<file path="src/rtl/input_debouncer_pkg.sv">
// -----------------------------------------------------------------------------
// input_debouncer_pkg
// Shared definitions for the input debouncer:
//   - 2-bit state encodings of the debounce FSM
//   - default qualification length (DEBOUNCE_CYCLES)
//   - small decode helpers for the FSM outputs
// -----------------------------------------------------------------------------
package input_debouncer_pkg;

  localparam logic [1:0] ENC_STABLE_LO = 2'd0;
  localparam logic [1:0] ENC_WAIT_HI   = 2'd1;
  localparam logic [1:0] ENC_STABLE_HI = 2'd2;
  localparam logic [1:0] ENC_WAIT_LO   = 2'd3;

  typedef enum logic [1:0] {
    STABLE_LO = ENC_STABLE_LO,
    WAIT_HI   = ENC_WAIT_HI,
    STABLE_HI = ENC_STABLE_HI,
    WAIT_LO   = ENC_WAIT_LO
  } deb_state_t;

  localparam int DEFAULT_DEBOUNCE_CYCLES = 16;

  // Level presented on debounced_out while the FSM sits in a given state.
  function automatic logic state_level(input deb_state_t st);
    return (st == STABLE_HI) || (st == WAIT_LO);
  endfunction

  // High while a candidate transition is being qualified.
  function automatic logic state_waiting(input deb_state_t st);
    return (st == WAIT_HI) || (st == WAIT_LO);
  endfunction

endpackage

</file>
<file path="src/rtl/bit_synchronizer.sv">
// -----------------------------------------------------------------------------
// bit_synchronizer
// Multi-flop synchronizer for a single asynchronous bit. Reusable for any
// asynchronous input entering the clk domain.
// Ports:
//   clk      - destination clock
//   reset_n  - asynchronous active-low reset; all flops load RESET_LEVEL
//   async_in - asynchronous input bit
//   sync_out - synchronized bit, SYNC_STAGES clk edges behind async_in
// -----------------------------------------------------------------------------
module bit_synchronizer #(
  parameter int   SYNC_STAGES = 2,
  parameter logic RESET_LEVEL = 1'b0
) (
  input  logic clk,
  input  logic reset_n,
  input  logic async_in,
  output logic sync_out
);

  logic [SYNC_STAGES-1:0] sync_r;

  // Shift the raw input through the synchronizer chain.
  always_ff @(posedge clk or negedge reset_n) begin
    if (!reset_n) begin
      sync_r <= {SYNC_STAGES{RESET_LEVEL}};
    end else begin
      sync_r <= {sync_r[SYNC_STAGES-2:0], async_in};
    end
  end

  assign sync_out = sync_r[SYNC_STAGES-1];

endmodule

</file>
<file path="src/rtl/input_debouncer.sv">
// -----------------------------------------------------------------------------
// input_debouncer
// Turns a raw, asynchronous, bouncy input into a clean clk-synchronous level.
// noisy_in is synchronized, then a 4-state FSM accepts a new level only after
// DEBOUNCE_CYCLES consecutive identical synchronized samples. Aborted
// qualifications are counted in a saturating diagnostic counter.
// Ports:
//   clk           - system clock
//   reset_n       - asynchronous active-low reset
//   noisy_in      - raw asynchronous input
//   glitch_clr    - synchronous clear of glitch_count (wins over an increment)
//   debounced_out - clean registered level, feeds the edge-detection stage
//   settling      - registered, high while a candidate transition is qualified
//   glitch_count  - saturating count of aborted transitions
// -----------------------------------------------------------------------------
module input_debouncer
  import input_debouncer_pkg::*;
#(
  parameter int   SYNC_STAGES     = 2,
  parameter int   DEBOUNCE_CYCLES = DEFAULT_DEBOUNCE_CYCLES,
  parameter int   CNT_W           = 8,
  parameter int   GLITCH_W        = 8,
  parameter logic RESET_LEVEL     = 1'b0
) (
  input  logic                clk,
  input  logic                reset_n,
  input  logic                noisy_in,
  input  logic                glitch_clr,
  output logic                debounced_out,
  output logic                settling,
  output logic [GLITCH_W-1:0] glitch_count
);

  localparam deb_state_t          RESET_STATE = RESET_LEVEL ? STABLE_HI : STABLE_LO;
  localparam logic [CNT_W-1:0]    CNT_ZERO    = {CNT_W{1'b0}};
  localparam logic [CNT_W-1:0]    CNT_ONE     = CNT_W'(1);
  localparam logic [CNT_W-1:0]    CNT_LAST    = CNT_W'(DEBOUNCE_CYCLES - 1);
  localparam logic [GLITCH_W-1:0] GLITCH_ZERO = {GLITCH_W{1'b0}};
  localparam logic [GLITCH_W-1:0] GLITCH_ONE  = GLITCH_W'(1);
  localparam logic [GLITCH_W-1:0] GLITCH_MAX  = {GLITCH_W{1'b1}};
  // With a one-sample qualification the WAIT states are skipped entirely.
  localparam logic                ACCEPT_NOW  = (DEBOUNCE_CYCLES == 1);

  logic             sync_in_s;
  logic             glitch_s;
  deb_state_t       state_r;
  logic [CNT_W-1:0] cnt_r;

  bit_synchronizer #(
    .SYNC_STAGES (SYNC_STAGES),
    .RESET_LEVEL (RESET_LEVEL)
  ) u_sync (
    .clk      (clk),
    .reset_n  (reset_n),
    .async_in (noisy_in),
    .sync_out (sync_in_s)
  );

  // A qualification aborts when the synchronized input falls back to the old
  // level; this includes the final counting sample.
  assign glitch_s = ((state_r == WAIT_HI) && !sync_in_s) ||
                    ((state_r == WAIT_LO) &&  sync_in_s);

  // Debounce FSM; outputs are loaded with the decode of the state being entered
  // so they are registered and aligned with state_r.
  always_ff @(posedge clk or negedge reset_n) begin
    if (!reset_n) begin
      state_r       <= RESET_STATE;
      cnt_r         <= CNT_ZERO;
      debounced_out <= RESET_LEVEL;
      settling      <= 1'b0;
    end else begin
      case (state_r)
        STABLE_LO: begin
          if (sync_in_s && ACCEPT_NOW) begin
            state_r       <= STABLE_HI;
            cnt_r         <= CNT_ZERO;
            debounced_out <= state_level(STABLE_HI);
            settling      <= state_waiting(STABLE_HI);
          end else if (sync_in_s) begin
            state_r       <= WAIT_HI;
            cnt_r         <= CNT_ONE;
            debounced_out <= state_level(WAIT_HI);
            settling      <= state_waiting(WAIT_HI);
          end else begin
            state_r       <= STABLE_LO;
            cnt_r         <= CNT_ZERO;
            debounced_out <= state_level(STABLE_LO);
            settling      <= state_waiting(STABLE_LO);
          end
        end
        WAIT_HI: begin
          if (sync_in_s && (cnt_r == CNT_LAST)) begin
            state_r       <= STABLE_HI;
            cnt_r         <= CNT_ZERO;
            debounced_out <= state_level(STABLE_HI);
            settling      <= state_waiting(STABLE_HI);
          end else if (sync_in_s) begin
            state_r       <= WAIT_HI;
            cnt_r         <= cnt_r + CNT_ONE;
            debounced_out <= state_level(WAIT_HI);
            settling      <= state_waiting(WAIT_HI);
          end else begin
            state_r       <= STABLE_LO;
            cnt_r         <= CNT_ZERO;
            debounced_out <= state_level(STABLE_LO);
            settling      <= state_waiting(STABLE_LO);
          end
        end
        STABLE_HI: begin
          if (!sync_in_s && ACCEPT_NOW) begin
            state_r       <= STABLE_LO;
            cnt_r         <= CNT_ZERO;
            debounced_out <= state_level(STABLE_LO);
            settling      <= state_waiting(STABLE_LO);
          end else if (!sync_in_s) begin
            state_r       <= WAIT_LO;
            cnt_r         <= CNT_ONE;
            debounced_out <= state_level(WAIT_LO);
            settling      <= state_waiting(WAIT_LO);
          end else begin
            state_r       <= STABLE_HI;
            cnt_r         <= CNT_ZERO;
            debounced_out <= state_level(STABLE_HI);
            settling      <= state_waiting(STABLE_HI);
          end
        end
        WAIT_LO: begin
          if (!sync_in_s && (cnt_r == CNT_LAST)) begin
            state_r       <= STABLE_LO;
            cnt_r         <= CNT_ZERO;
            debounced_out <= state_level(STABLE_LO);
            settling      <= state_waiting(STABLE_LO);
          end else if (!sync_in_s) begin
            state_r       <= WAIT_LO;
            cnt_r         <= cnt_r + CNT_ONE;
            debounced_out <= state_level(WAIT_LO);
            settling      <= state_waiting(WAIT_LO);
          end else begin
            state_r       <= STABLE_HI;
            cnt_r         <= CNT_ZERO;
            debounced_out <= state_level(STABLE_HI);
            settling      <= state_waiting(STABLE_HI);
          end
        end
        default: begin
          state_r       <= RESET_STATE;
          cnt_r         <= CNT_ZERO;
          debounced_out <= RESET_LEVEL;
          settling      <= 1'b0;
        end
      endcase
    end
  end

  // Saturating glitch counter; a clear in the same cycle as a glitch wins.
  always_ff @(posedge clk or negedge reset_n) begin
    if (!reset_n) begin
      glitch_count <= GLITCH_ZERO;
    end else if (glitch_clr) begin
      glitch_count <= GLITCH_ZERO;
    end else if (glitch_s && (glitch_count != GLITCH_MAX)) begin
      glitch_count <= glitch_count + GLITCH_ONE;
    end else begin
      glitch_count <= glitch_count;
    end
  end

endmodule

</file>
<file path="config.mk">
export PLATFORM = ihp-sg13g2
export DESIGN_NAME = input_debouncer
export DESIGN_NICKNAME = d
export VERILOG_FILES = /design/src/rtl/input_debouncer_pkg.sv /design/src/rtl/bit_synchronizer.sv /design/src/rtl/input_debouncer.sv
export SDC_FILE = /design/constraint.sdc
export NUM_CORES = 1
export LEC_CHECK = 0
export BUFFER_PORTS_ARGS = -buffer_cell sg13g2_buf_2
export CAP_MARGIN = 20
export CORE_MARGIN = 35
export CORE_UTILIZATION = 40
export DETAILED_ROUTE_END_ITERATION = 10
export GPL_TIMING_DRIVEN = 0
export PLACE_DENSITY = 0.62
export SLEW_MARGIN = 15
export SYNTH_ARGS = -nofsm -noshare
export SYNTH_HDL_FRONTEND = slang
export SYNTH_SLANG_ARGS = --single-unit
</file>
<file path="constraint.sdc">
create_clock -name clk -period 0.96 [get_ports clk]
set_input_delay 0.096 -clock clk [delete_from_list [all_inputs] [get_ports clk]]
set_output_delay 0.096 -clock clk [all_outputs]
set_load 0.02 [all_outputs]
</file>
# == Word level (Yosys, flattened, before mapping) ==
# Index checks and enable logic that the tools add are counted.
# totals
in_bits,4
word_cells,44
ff_bits,22
output_inout_bits,10
# classes
n_reduce_logical,9
mux,22
n_eq_ne,5
n_addsub,2
# ops
cell,n
$mux 8,6
$pmux 8 s4,1
$add 8x1->8 const B,2
$mux 1,10
$eq 8x4->1 const B,1
$ne 8x8->1 const B,1
$pmux 1 s4,2
$pmux 2 s4,1
$logic_and 1x1->1,5
$eq 2x2->1 const B,2
$mux 2,2
$eq 2x1->1 const B,1
$logic_not 2->1,1
$reduce_bool 2->1,1
$logic_not 1->1,1
$logic_or 1x1->1,1

# == Depth between registers and ports, before layout ==
# Gate-level depths: netlist of the first run.
# logic_depth
depth_word,6
depth_mapped,4
mapped_depth_nobuf,4

# == Modules after synthesis ==
# From an unflattened synthesis of the first run, not the netlist that was laid out.
# unflattened
cells_unflattened,87
area_unflattened_um2,1676.5
# by_module_without_submodules
mod,cells_per_inst,instances,area_per_inst_um2,seq_area_each_um2
input_debouncer,85,1,1578.5,881.8
bit_synchronizer,2,1,98.0,98.0

# == Worst setup path before layout of the first run ==
# No wires, ideal clock.
# synth_timing
path_kind,register to register
startpoint,"register, netlist name debounced_out"
endpoint,register glitch_count[1]
path_stages_with_launch,5
t_arrival_ps,870
path_slack_ps,-32
path_buffers,0
required_ps,838
setup_time_ps,122
period_less_slack_ps,992
path_cell_list,dfrbpq_1 xnor2_1 and2_1 and3_1 mux2_1
# synth_rtl
element,line,text
"end signal, assigned",input_debouncer.sv:163,glitch_count <= glitch_count + GLITCH_ONE;
"end signal, assigned",input_debouncer.sv:165,glitch_count <= glitch_count;
"end, declared",input_debouncer.sv:31,output logic [GLITCH_W-1:0] glitch_count

==> impl_metrics.json, run 1 <==
{
  "synth_top_area_share_pct": 59.1,
  "die-area_sq_um": 18100,
  "num_vias": 727,
  "ys_warn_count": 1,
  "worst-path-max-fanout": 3,
  "grt_max_degree": 9,
  "fmax_ghz": 1.08,
  "grt_pass1_wl_mm": 4.59,
  "n_fill_cell": 233,
  "final_nets": 122,
  "start_util_pct": 42.6,
  "timing_hold_violations_final": 0,
  "drv_cap": 0,
  "cts_buffer_depth": 2,
  "worst_pin_slew_ns": 0.240,
  "start_kind": "flop",
  "drc": 0,
  "setup_viol": 0,
  "clock-root-buffer": "buf_2",
  "io_pins": 14,
  "critPathKind": "flop to flop",
  "drv_fanout": 0,
  "insertion_delay_ns": 0.20,
  "vias_per_cell": 6.11,
  "synthFlopType": "dfrbpq_1",
  "synth.avg_cell_area_sq_um": 19.1,
  "rrSetupSlack_ns": 0.03,
  "power_density_nw_per_um2": 779,
  "final_util_pct": 50.5,
  "wire_per_inst_um": 25.6,
  "antenna_left": 0,
  "rsz0062_at_grt": "yes",
  "drive_gt1_share_pct": 29.4,
  "synthesis.area_sq_um": 1660,
  "worstSetupEndpointType": "flop",
  "drv_slew": 0,
  "drt-initial-drc-count": 14,
  "period_minus_slack_ns": 0.927,
  "coreArea_sq_um": 3890,
  "placed_cell_area_sq_um": 1800,
  "ys_seq_elements": 20,
  "die_y_um": 134,
  "antenna_found_initial": 0,
  "yosysUniqueCellTypes": 21,
  "htreeDepth": 2,
  "yosysSeqAreaShare_pct": 59.1,
  "grt.overflow.total": 0,
  "wirelength_mm": 3.05,
  "arrival_ns": 1.00,
  "ir_worst_vdd_v": 0.0166,
  "n_tap_cell": 0,
  "run_status": "finished clean",
  "synthesis.nets": 91,
  "cts_buffers": 5,
  "synth_most_common_cell": "dfrbpq_1",
  "fin_setup_tns_ns": 0,
  "rows": 16,
  "grt_pass1_vias": 718,
  "gp_congestion": 0.490,
  "synthCells": 87,
  "dr.pass1.iters": 4,
  "p_total_mw": 1.53,
  "synth_largest_area_cell": "dfrbpq_1",
  "p_leak_nw": 128,
  "required_ns": 1.04,
  "cts.sinks": 20,
  "io_buffers": 12,
  "detailed_place_hpwl_mm": 2.14,
  "antennaDiodeCount": 0,
  "cts_tree": "done",
  "syn_to_final_growth_pct": 18.4,
  "max-slew-margin-rel_pct": 90.4,
  "period_share_pct": 96.5,
  "seq_area_sq_um": 996,
  "worstHoldPathType": "input pin to flop",
  "grt_usage_pct": 2.38,
  "die_w_um": 134,
  "final_cell_area_sq_um": 1960,
  "fin_skew_ns": 0.0118,
  "multi_input_area_sq_um": 666,
  "synthTopCellsByArea": "dfrbpq_1 59%, nor3_1 4.9%, nor2_1 4.8%",
  "synth_common_cells": "20 x dfrbpq_1, 11 x nor2_1, 9 x nor3_1, 6 x a21oi_1",
  "clkTransAtPathRegs_ns": 0.07
}
metrics by stage:
stage | setup slack (ns) | hold slack (ns) | cells
after floorplan | 0.0140 | 0.128 | 87
after global placement | -0.0669 | 0.184 | 99
after detailed placement | -0.0719 | 0.184 | 103
after CTS | 0.00137 | 0.101 | 116
after global routing | -0.0194 | 0.0996 | 119
final | 0.0334 | 0.105 | 119
power breakdown:
part           internal [mW]  switching [mW]
sequential              1.13          0.0110
clock                  0.139           0.189
combinational         0.0241          0.0322
total                   1.30           0.232
area by class of cell:
type	instances	area share (%)
flip-flops and latches	20	50.7
repair buffers	24	10.7
multi-input cells	63	33.9
clock buffers	8	3.42
plain buffers	1	0.370
inverters	3	0.832
cells by family after synthesis:
logic type | synth area share (%)
xor gates and xnor gates | 6.13
AOI/OAI and AO/OA | 3.83
and+or+nand+nor | 27.2
buffers and inverters | 1.42
DFF | 59.1
muxes | 2.30
metal layers:
metal | up-vias | track usage (%) | wire length, um
Metal5 | - | 0 | 0
Metal4 | 0 | 0 | 51
Metal3 | 14 | 4.02 | 1400
Metal2 | 332 | 5.68 | 1590
Metal1 | 381 | - | -
flip-flops by register name (all words and copies together), names as in the netlist:
signal         flops
state_r            1
cnt_r              8
debounced_out      1
u_sync.sync_r      2
glitch_count       8
cells in the final DEF (no fill, tap or decap), types with 2 or more instances in the layout:
cell type,netlist,layout
nor2_1,11,11
a21oi_1,6,6
nand3_1,3,3
buf_1,1,12
nand4_1,5,5
dfrbpq_1,20,11
buf_2,0,20
nand2b_1,2,2
nor3_2,1,2
and2_1,5,4
xor2_1,4,4
inv_1,3,3
nor2b_1,2,2
dfrbpq_2,0,9
xnor2_1,3,3
and3_1,3,3
and4_1,3,2
nor3_1,9,8
nand2_1,2,2
critical path: stages, from the launching register on:
cell and delay [ns]:
dfrbpq_2 0.20, xnor2_1 0.10, buf_1 0.10, and2_2 0.11, and3_1 0.15, mux2_1 0.16
final timing paths:
path,startpoint,end,depth (start not counted)
max in group asynchronous,reset_n,u_sync.sync_r[0],3
hold / removal,glitch_clr,glitch_count[7],3
hold reg to reg,u_sync.sync_r[0],u_sync.sync_r[1],0
setup / recovery,debounced_out,glitch_count[1],5
min in group asynchronous,reset_n,glitch_count[7],2
setup reg to reg,debounced_out,glitch_count[1],5
what timing repair did:
item | 4_1_cts | 5_1_grt
endpoints found under the hold margin | 1 | 0
cloned | 0 | 0
resized for setup | 1 | 10
setup buffers | 4 | 3
setup endpoints to repair | 5 | 11
hold buffers | 1 | 0
pin swaps | 3 | 6
No activity file was read; power rests on OpenSTA's default activity.
==> run 2: changes to the inputs <==
--- a/config.mk
+++ b/config.mk
@@ -9,6 +9,7 @@
 export CAP_MARGIN = 20
 export CORE_MARGIN = 35
 export CORE_UTILIZATION = 40
+export CTS_BUF_LIST = sg13g2_buf_2 sg13g2_buf_4 sg13g2_buf_8
 export DETAILED_ROUTE_END_ITERATION = 10
 export GPL_TIMING_DRIVEN = 0
 export PLACE_DENSITY = 0.62
==> impl_metrics.json, run 2 (synthesis results as in run 1) <==
{
  "die_y_um": 134,
  "dr_wl_metal4_um": 23,
  "cts_buffers": 5,
  "rows": 16,
  "power_density_nw_per_um2": 789,
  "drc": 0,
  "top_layer_used": "Metal4",
  "antennaDiodeCount": 0,
  "num_vias": 730,
  "grt_pass1_vias": 717,
  "cts_tree": "done",
  "htreeDepth": 2,
  "worstSetupEndpointType": "flop",
  "grt_pass1_wl_mm": 4.56,
  "ir_worst_vdd_v": 0.0165,
  "fin_setup_tns_ns": 0,
  "n_tap_cell": 0,
  "drt-initial-drc-count": 18,
  "drive_gt1_share_pct": 31.1,
  "detailed_place_hpwl_mm": 2.14,
  "grt.overflow.total": 0,
  "startpoint": "debounced_out",
  "r2r-start": "debounced_out",
  "drv_cap": 0,
  "io_buffers": 12,
  "final_cell_area_sq_um": 1970,
  "wl_metal2_mm": 1.59,
  "worst_pin_slew_ns": 0.231,
  "fmax_ghz": 1.08,
  "final_nets": 122,
  "clkTransAtPathRegs_ns": 0.07,
  "die-area_sq_um": 18100,
  "setup_viol": 0,
  "largest_registers": "cnt_r: 8 flops, glitch_count: 8 flops, u_sync.sync_r: 2 flops",
  "wire_per_inst_um": 25.2,
  "cts.sinks": 20,
  "drv_slew": 0,
  "antenna_left": 0,
  "start_util_pct": 42.6,
  "pre_cts_slack_ns": -0.0719,
  "antenna_found_initial": 0,
  "setup_slack_ns": 0.0338,
  "grt_max_degree": 9,
  "fin_skew_ns": 0.0156,
  "cts_buffer_depth": 2,
  "vias_per_cell": 6.13,
  "start_kind": "flop",
  "mostFrequentLayoutCells": "23 x buf_2, 12 x dfrbpq_1, 11 x nor2_1",
  "insertion_delay_ns": 0.19,
  "final_common_cell": "buf_2",
  "wirelength_mm": 2.99,
  "grt_usage_pct": 2.37,
  "io_pins": 14,
  "drv_fanout": 0,
  "max-slew-margin-rel_pct": 90.8,
  "rsz0062_at_grt": "yes",
  "timing_hold_violations_final": 0,
  "arrival_ns": 1.00,
  "clock-root-buffer": "buf_2",
  "dr.pass1.iters": 4,
  "die_w_um": 134,
  "required_ns": 1.03,
  "gp_congestion": 0.490,
  "p_leak_nw": 129,
  "run_status": "finished clean",
  "period_minus_slack_ns": 0.926,
  "period_share_pct": 96.5,
  "wl_metal3_mm": 1.38,
  "placed_cell_area_sq_um": 1800,
  "worstHoldPathType": "input pin to flop",
  "critPathKind": "flop to flop",
  "worst-path-max-fanout": 3,
  "n_fill_cell": 227,
  "min_from": "glitch_clr",
  "syn_to_final_growth_pct": 18.6,
  "coreArea_sq_um": 3890
}
==> run 2: changes by cell type in the layout (fill, tap and decap cells not counted) <==
cell	previous run	this run
buf_1	12	9
dfrbpq_2	9	8
buf_2	20	23
dfrbpq_1	11	12
==> run 2: final cells by class <==
type / count / area [sq um] / share of cell area [%]
timing repair buffer: 24 / 210 / 10.7
buffer: 1 / 7.26 / 0.369
sequential: 20 / 994 / 50.6
clock buffer: 8 / 72.6 / 3.69
inverter: 3 / 16.3 / 0.830
multi-input combinational: 63 / 666 / 33.9
==> run 2: stage by stage <==
step	hold slack [ns]	std cells	utilization, %	power [mW]
after floorplan	0.128	87	-	1.18
after CTS	0.103	116	49.4	1.56
final	0.110	119	50.6	1.55
after global routing	0.103	119	50.6	1.59
after detailed placement	0.184	103	46.2	1.21
after global placement	0.184	99	45.5	1.21
==> run 2: repair_timing <==
item	4_1_cts	5_1_grt
gates resized for setup	1	9
endpoints found under the hold margin	1	0
setup buffers	4	3
setup endpoints to repair	5	10
hold buffers	1	0
pin swaps	3	6
==> run 2: power breakdown <==
part           internal [mW]  switching (mW)
sequential              1.13          0.0111
combinational         0.0241          0.0317
clock                  0.163           0.188
total                   1.32           0.231
==> run 2: critical path, stage by stage, from the launching register on <==
cell and delay [ns]:
dfrbpq_2 0.20, xnor2_1 0.10, buf_1 0.10, and2_2 0.11, and3_1 0.15, mux2_1 0.16
==> run 2: routing by layer <==
| layer | GRT usage [%] | vias up |
|---|---|---|
| Metal1 | - | 381 |
| Metal2 | 5.58 | 336 |
| Metal3 | 4.04 | 13 |
| Metal4 | 0 | 0 |
| Metal5 | 0 | - |
==> run 2: final timing paths <==
path	to	slack, ns	cells past startpoint
setup / recovery	glitch_count[1]	0.03	5
hold / removal	glitch_count[7]	0.11	3
setup reg to reg	glitch_count[1]	0.03	5
hold reg to reg	u_sync.sync_r[1]	0.20	0
max in group asynchronous	u_sync.sync_r[0]	0.41	3
min in group asynchronous	glitch_count[7]	0.24	2
==> run 3: changes to the inputs <==
--- a/config.mk
+++ b/config.mk
@@ -7,12 +7,12 @@
 export LEC_CHECK = 0
 export BUFFER_PORTS_ARGS = -buffer_cell sg13g2_buf_2
 export CAP_MARGIN = 20
-export CORE_MARGIN = 35
-export CORE_UTILIZATION = 40
+export CORE_AREA = 35 35 98 101
 export CTS_BUF_LIST = sg13g2_buf_2 sg13g2_buf_4 sg13g2_buf_8
 export DETAILED_ROUTE_END_ITERATION = 10
+export DIE_AREA = 0 0 133 136
 export GPL_TIMING_DRIVEN = 0
-export PLACE_DENSITY = 0.62
+export PLACE_DENSITY = 0.65
 export SLEW_MARGIN = 15
 export SYNTH_ARGS = -nofsm -noshare
 export SYNTH_HDL_FRONTEND = slang
==> impl_metrics.json, run 3 (synthesis results as in run 1) <==
{
  "run_status": "finished clean",
  "io_buffers": 12,
  "detailed_place_hpwl_mm": 2.17,
  "clock-root-buffer": "buf_2",
  "pre_cts_slack_ns": -0.107,
  "fmax_ghz": 1.07,
  "start_kind": "flop",
  "worst-path-max-fanout": 4,
  "worstHoldPathType": "input pin to flop",
  "p_leak_nw": 123,
  "seq_area_sq_um": 992,
  "p_switching_uw": 227,
  "top_layer_used": "Metal4",
  "cts_buffers": 5,
  "clkTransAtPathRegs_ns": 0.06,
  "rsz0062_at_grt": "yes",
  "required_ns": 1.03,
  "antenna_left": 0,
  "wire_per_inst_um": 23.6,
  "syn_to_final_growth_pct": 20.7,
  "wl_metal2_mm": 1.59,
  "wl_metal3_mm": 1.34,
  "start_util_pct": 43.6,
  "htreeDepth": 2,
  "final_nets": 128,
  "multi_input_area_sq_um": 662,
  "grt_max_degree": 9,
  "io_pins": 14,
  "combPwrFrac_pct": 3.6,
  "rrSetupSlack_ns": 0.03,
  "die_y_um": 136,
  "drive_gt1_share_pct": 25.6,
  "drt-initial-drc-count": 34,
  "die_w_um": 133,
  "power_density_nw_per_um2": 774,
  "die-area_sq_um": 18100,
  "drv_cap": 0,
  "sw_frac_of_total_pct": 14.7,
  "wirelength_mm": 2.95,
  "antennaDiodeCount": 0,
  "final_common_cell": "buf_2",
  "vias_per_cell": 5.78,
  "setup_slack_ns": 0.0288,
  "period_share_pct": 97.0,
  "insertion_delay_ns": 0.19,
  "grt_usage_pct": 2.29,
  "grt_pass1_vias": 716,
  "n_fill_cell": 214,
  "mostFrequentLayoutCells": "21 x buf_2, 17 x buf_1, 13 x dfrbpq_1",
  "max-slew-margin-rel_pct": 90.7,
  "final_util_pct": 52.6,
  "dr_wl_metal4_um": 15,
  "largest_registers": "cnt_r: 8 flops, glitch_count: 8 flops, u_sync.sync_r: 2 flops",
  "dr.pass1.iters": 3,
  "timing_hold_violations_final": 0,
  "critPathKind": "flop to flop",
  "worst_pin_slew_ns": 0.232,
  "drv_slew": 0,
  "p_int_mw": 1.32,
  "num_vias": 722,
  "grt.overflow.total": 0,
  "drv_fanout": 0,
  "seqPwrFrac_pct": 73.9,
  "coreArea_sq_um": 3800,
  "pwr-share-clk_pct": 22.5,
  "arrival_ns": 1.00,
  "cts_buffer_depth": 2,
  "setup_viol": 0,
  "drc": 0,
  "fin_skew_ns": 0.00599,
  "period_minus_slack_ns": 0.931,
  "antenna_found_initial": 0,
  "n_tap_cell": 0,
  "rows": 16,
  "gp_congestion": 0.481,
  "cts.sinks": 20,
  "worstSetupEndpointType": "flop",
  "grt_pass1_wl_mm": 4.44,
  "cts_tree": "done",
  "ir_worst_vdd_v": 0.00597
}
-- run 3: final timing paths --
path / start / endpoint / cells after the start
worst min register to register: u_sync.sync_r[0] / u_sync.sync_r[1] / 0
min in group asynchronous: reset_n / glitch_count[3] / 2
max in group asynchronous: reset_n / glitch_count[7] / 3
worst max-delay path: glitch_count[1] / glitch_count[6] / 5
worst max register to register: glitch_count[1] / glitch_count[6] / 5
worst min-delay path: glitch_clr / glitch_count[0] / 2
-- run 3: timing repair --
action,in CTS,in global routing
pin swaps,4,9
cloned,0,0
hold buffers,1,0
endpoints found under the setup margin,6,7
gates resized for setup,3,4
endpoints found under the hold margin,1,0
setup buffers,4,9
-- run 3: power by group through the flow --
stage / combinational (mW) / clock [mW] / sequential (mW)
global route: 0.0625 / 0.383 / 1.14
finish: 0.0565 / 0.348 / 1.14
detailed placement: 0.0492 / 0 / 1.16
CTS: 0.0538 / 0.361 / 1.14
floorplan: 0.0197 / 0 / 1.16
global placement: 0.0450 / 0 / 1.16
-- run 3: per-layer routing --
layer / global-route usage (%) / vias to the layer above
Metal1: - / 397
Metal2: 5.65 / 319
Metal3: 3.73 / 6
Metal4: 0 / 0
Metal5: 0 / -
-- run 3: through the flow --
step	instance area (sq um)	cells	hold WS [ns]	TNS, ns	total power [mW]
6_report	2000	125	0.0470	0	1.55
3_3_place_gp	1770	99	0.184	-0.149	1.21
2_1_floorplan	1660	87	0.128	0	1.18
5_1_grt	2000	125	0.0294	-0.0272	1.59
3_5_place_dp	1800	103	0.186	-0.242	1.21
4_1_cts	1920	116	0.0352	0	1.56
-- run 3: worst max-delay path: stages (launching register included) --
cell      delay [ns]
dfrbpq_2        0.21
and4_1          0.19
nand4_1         0.13
buf_2           0.12
and2_1          0.09
nor3_2          0.06
-- run 3: final cells by class --
type,instances,share of cell area (%)
Timing Repair Buffer,30,12.5
Buffer,1,0.363
Sequential cell,20,49.6
Inverter,3,0.816
Clock buffer,8,3.63
Multi-Input combinational cell,63,33.1
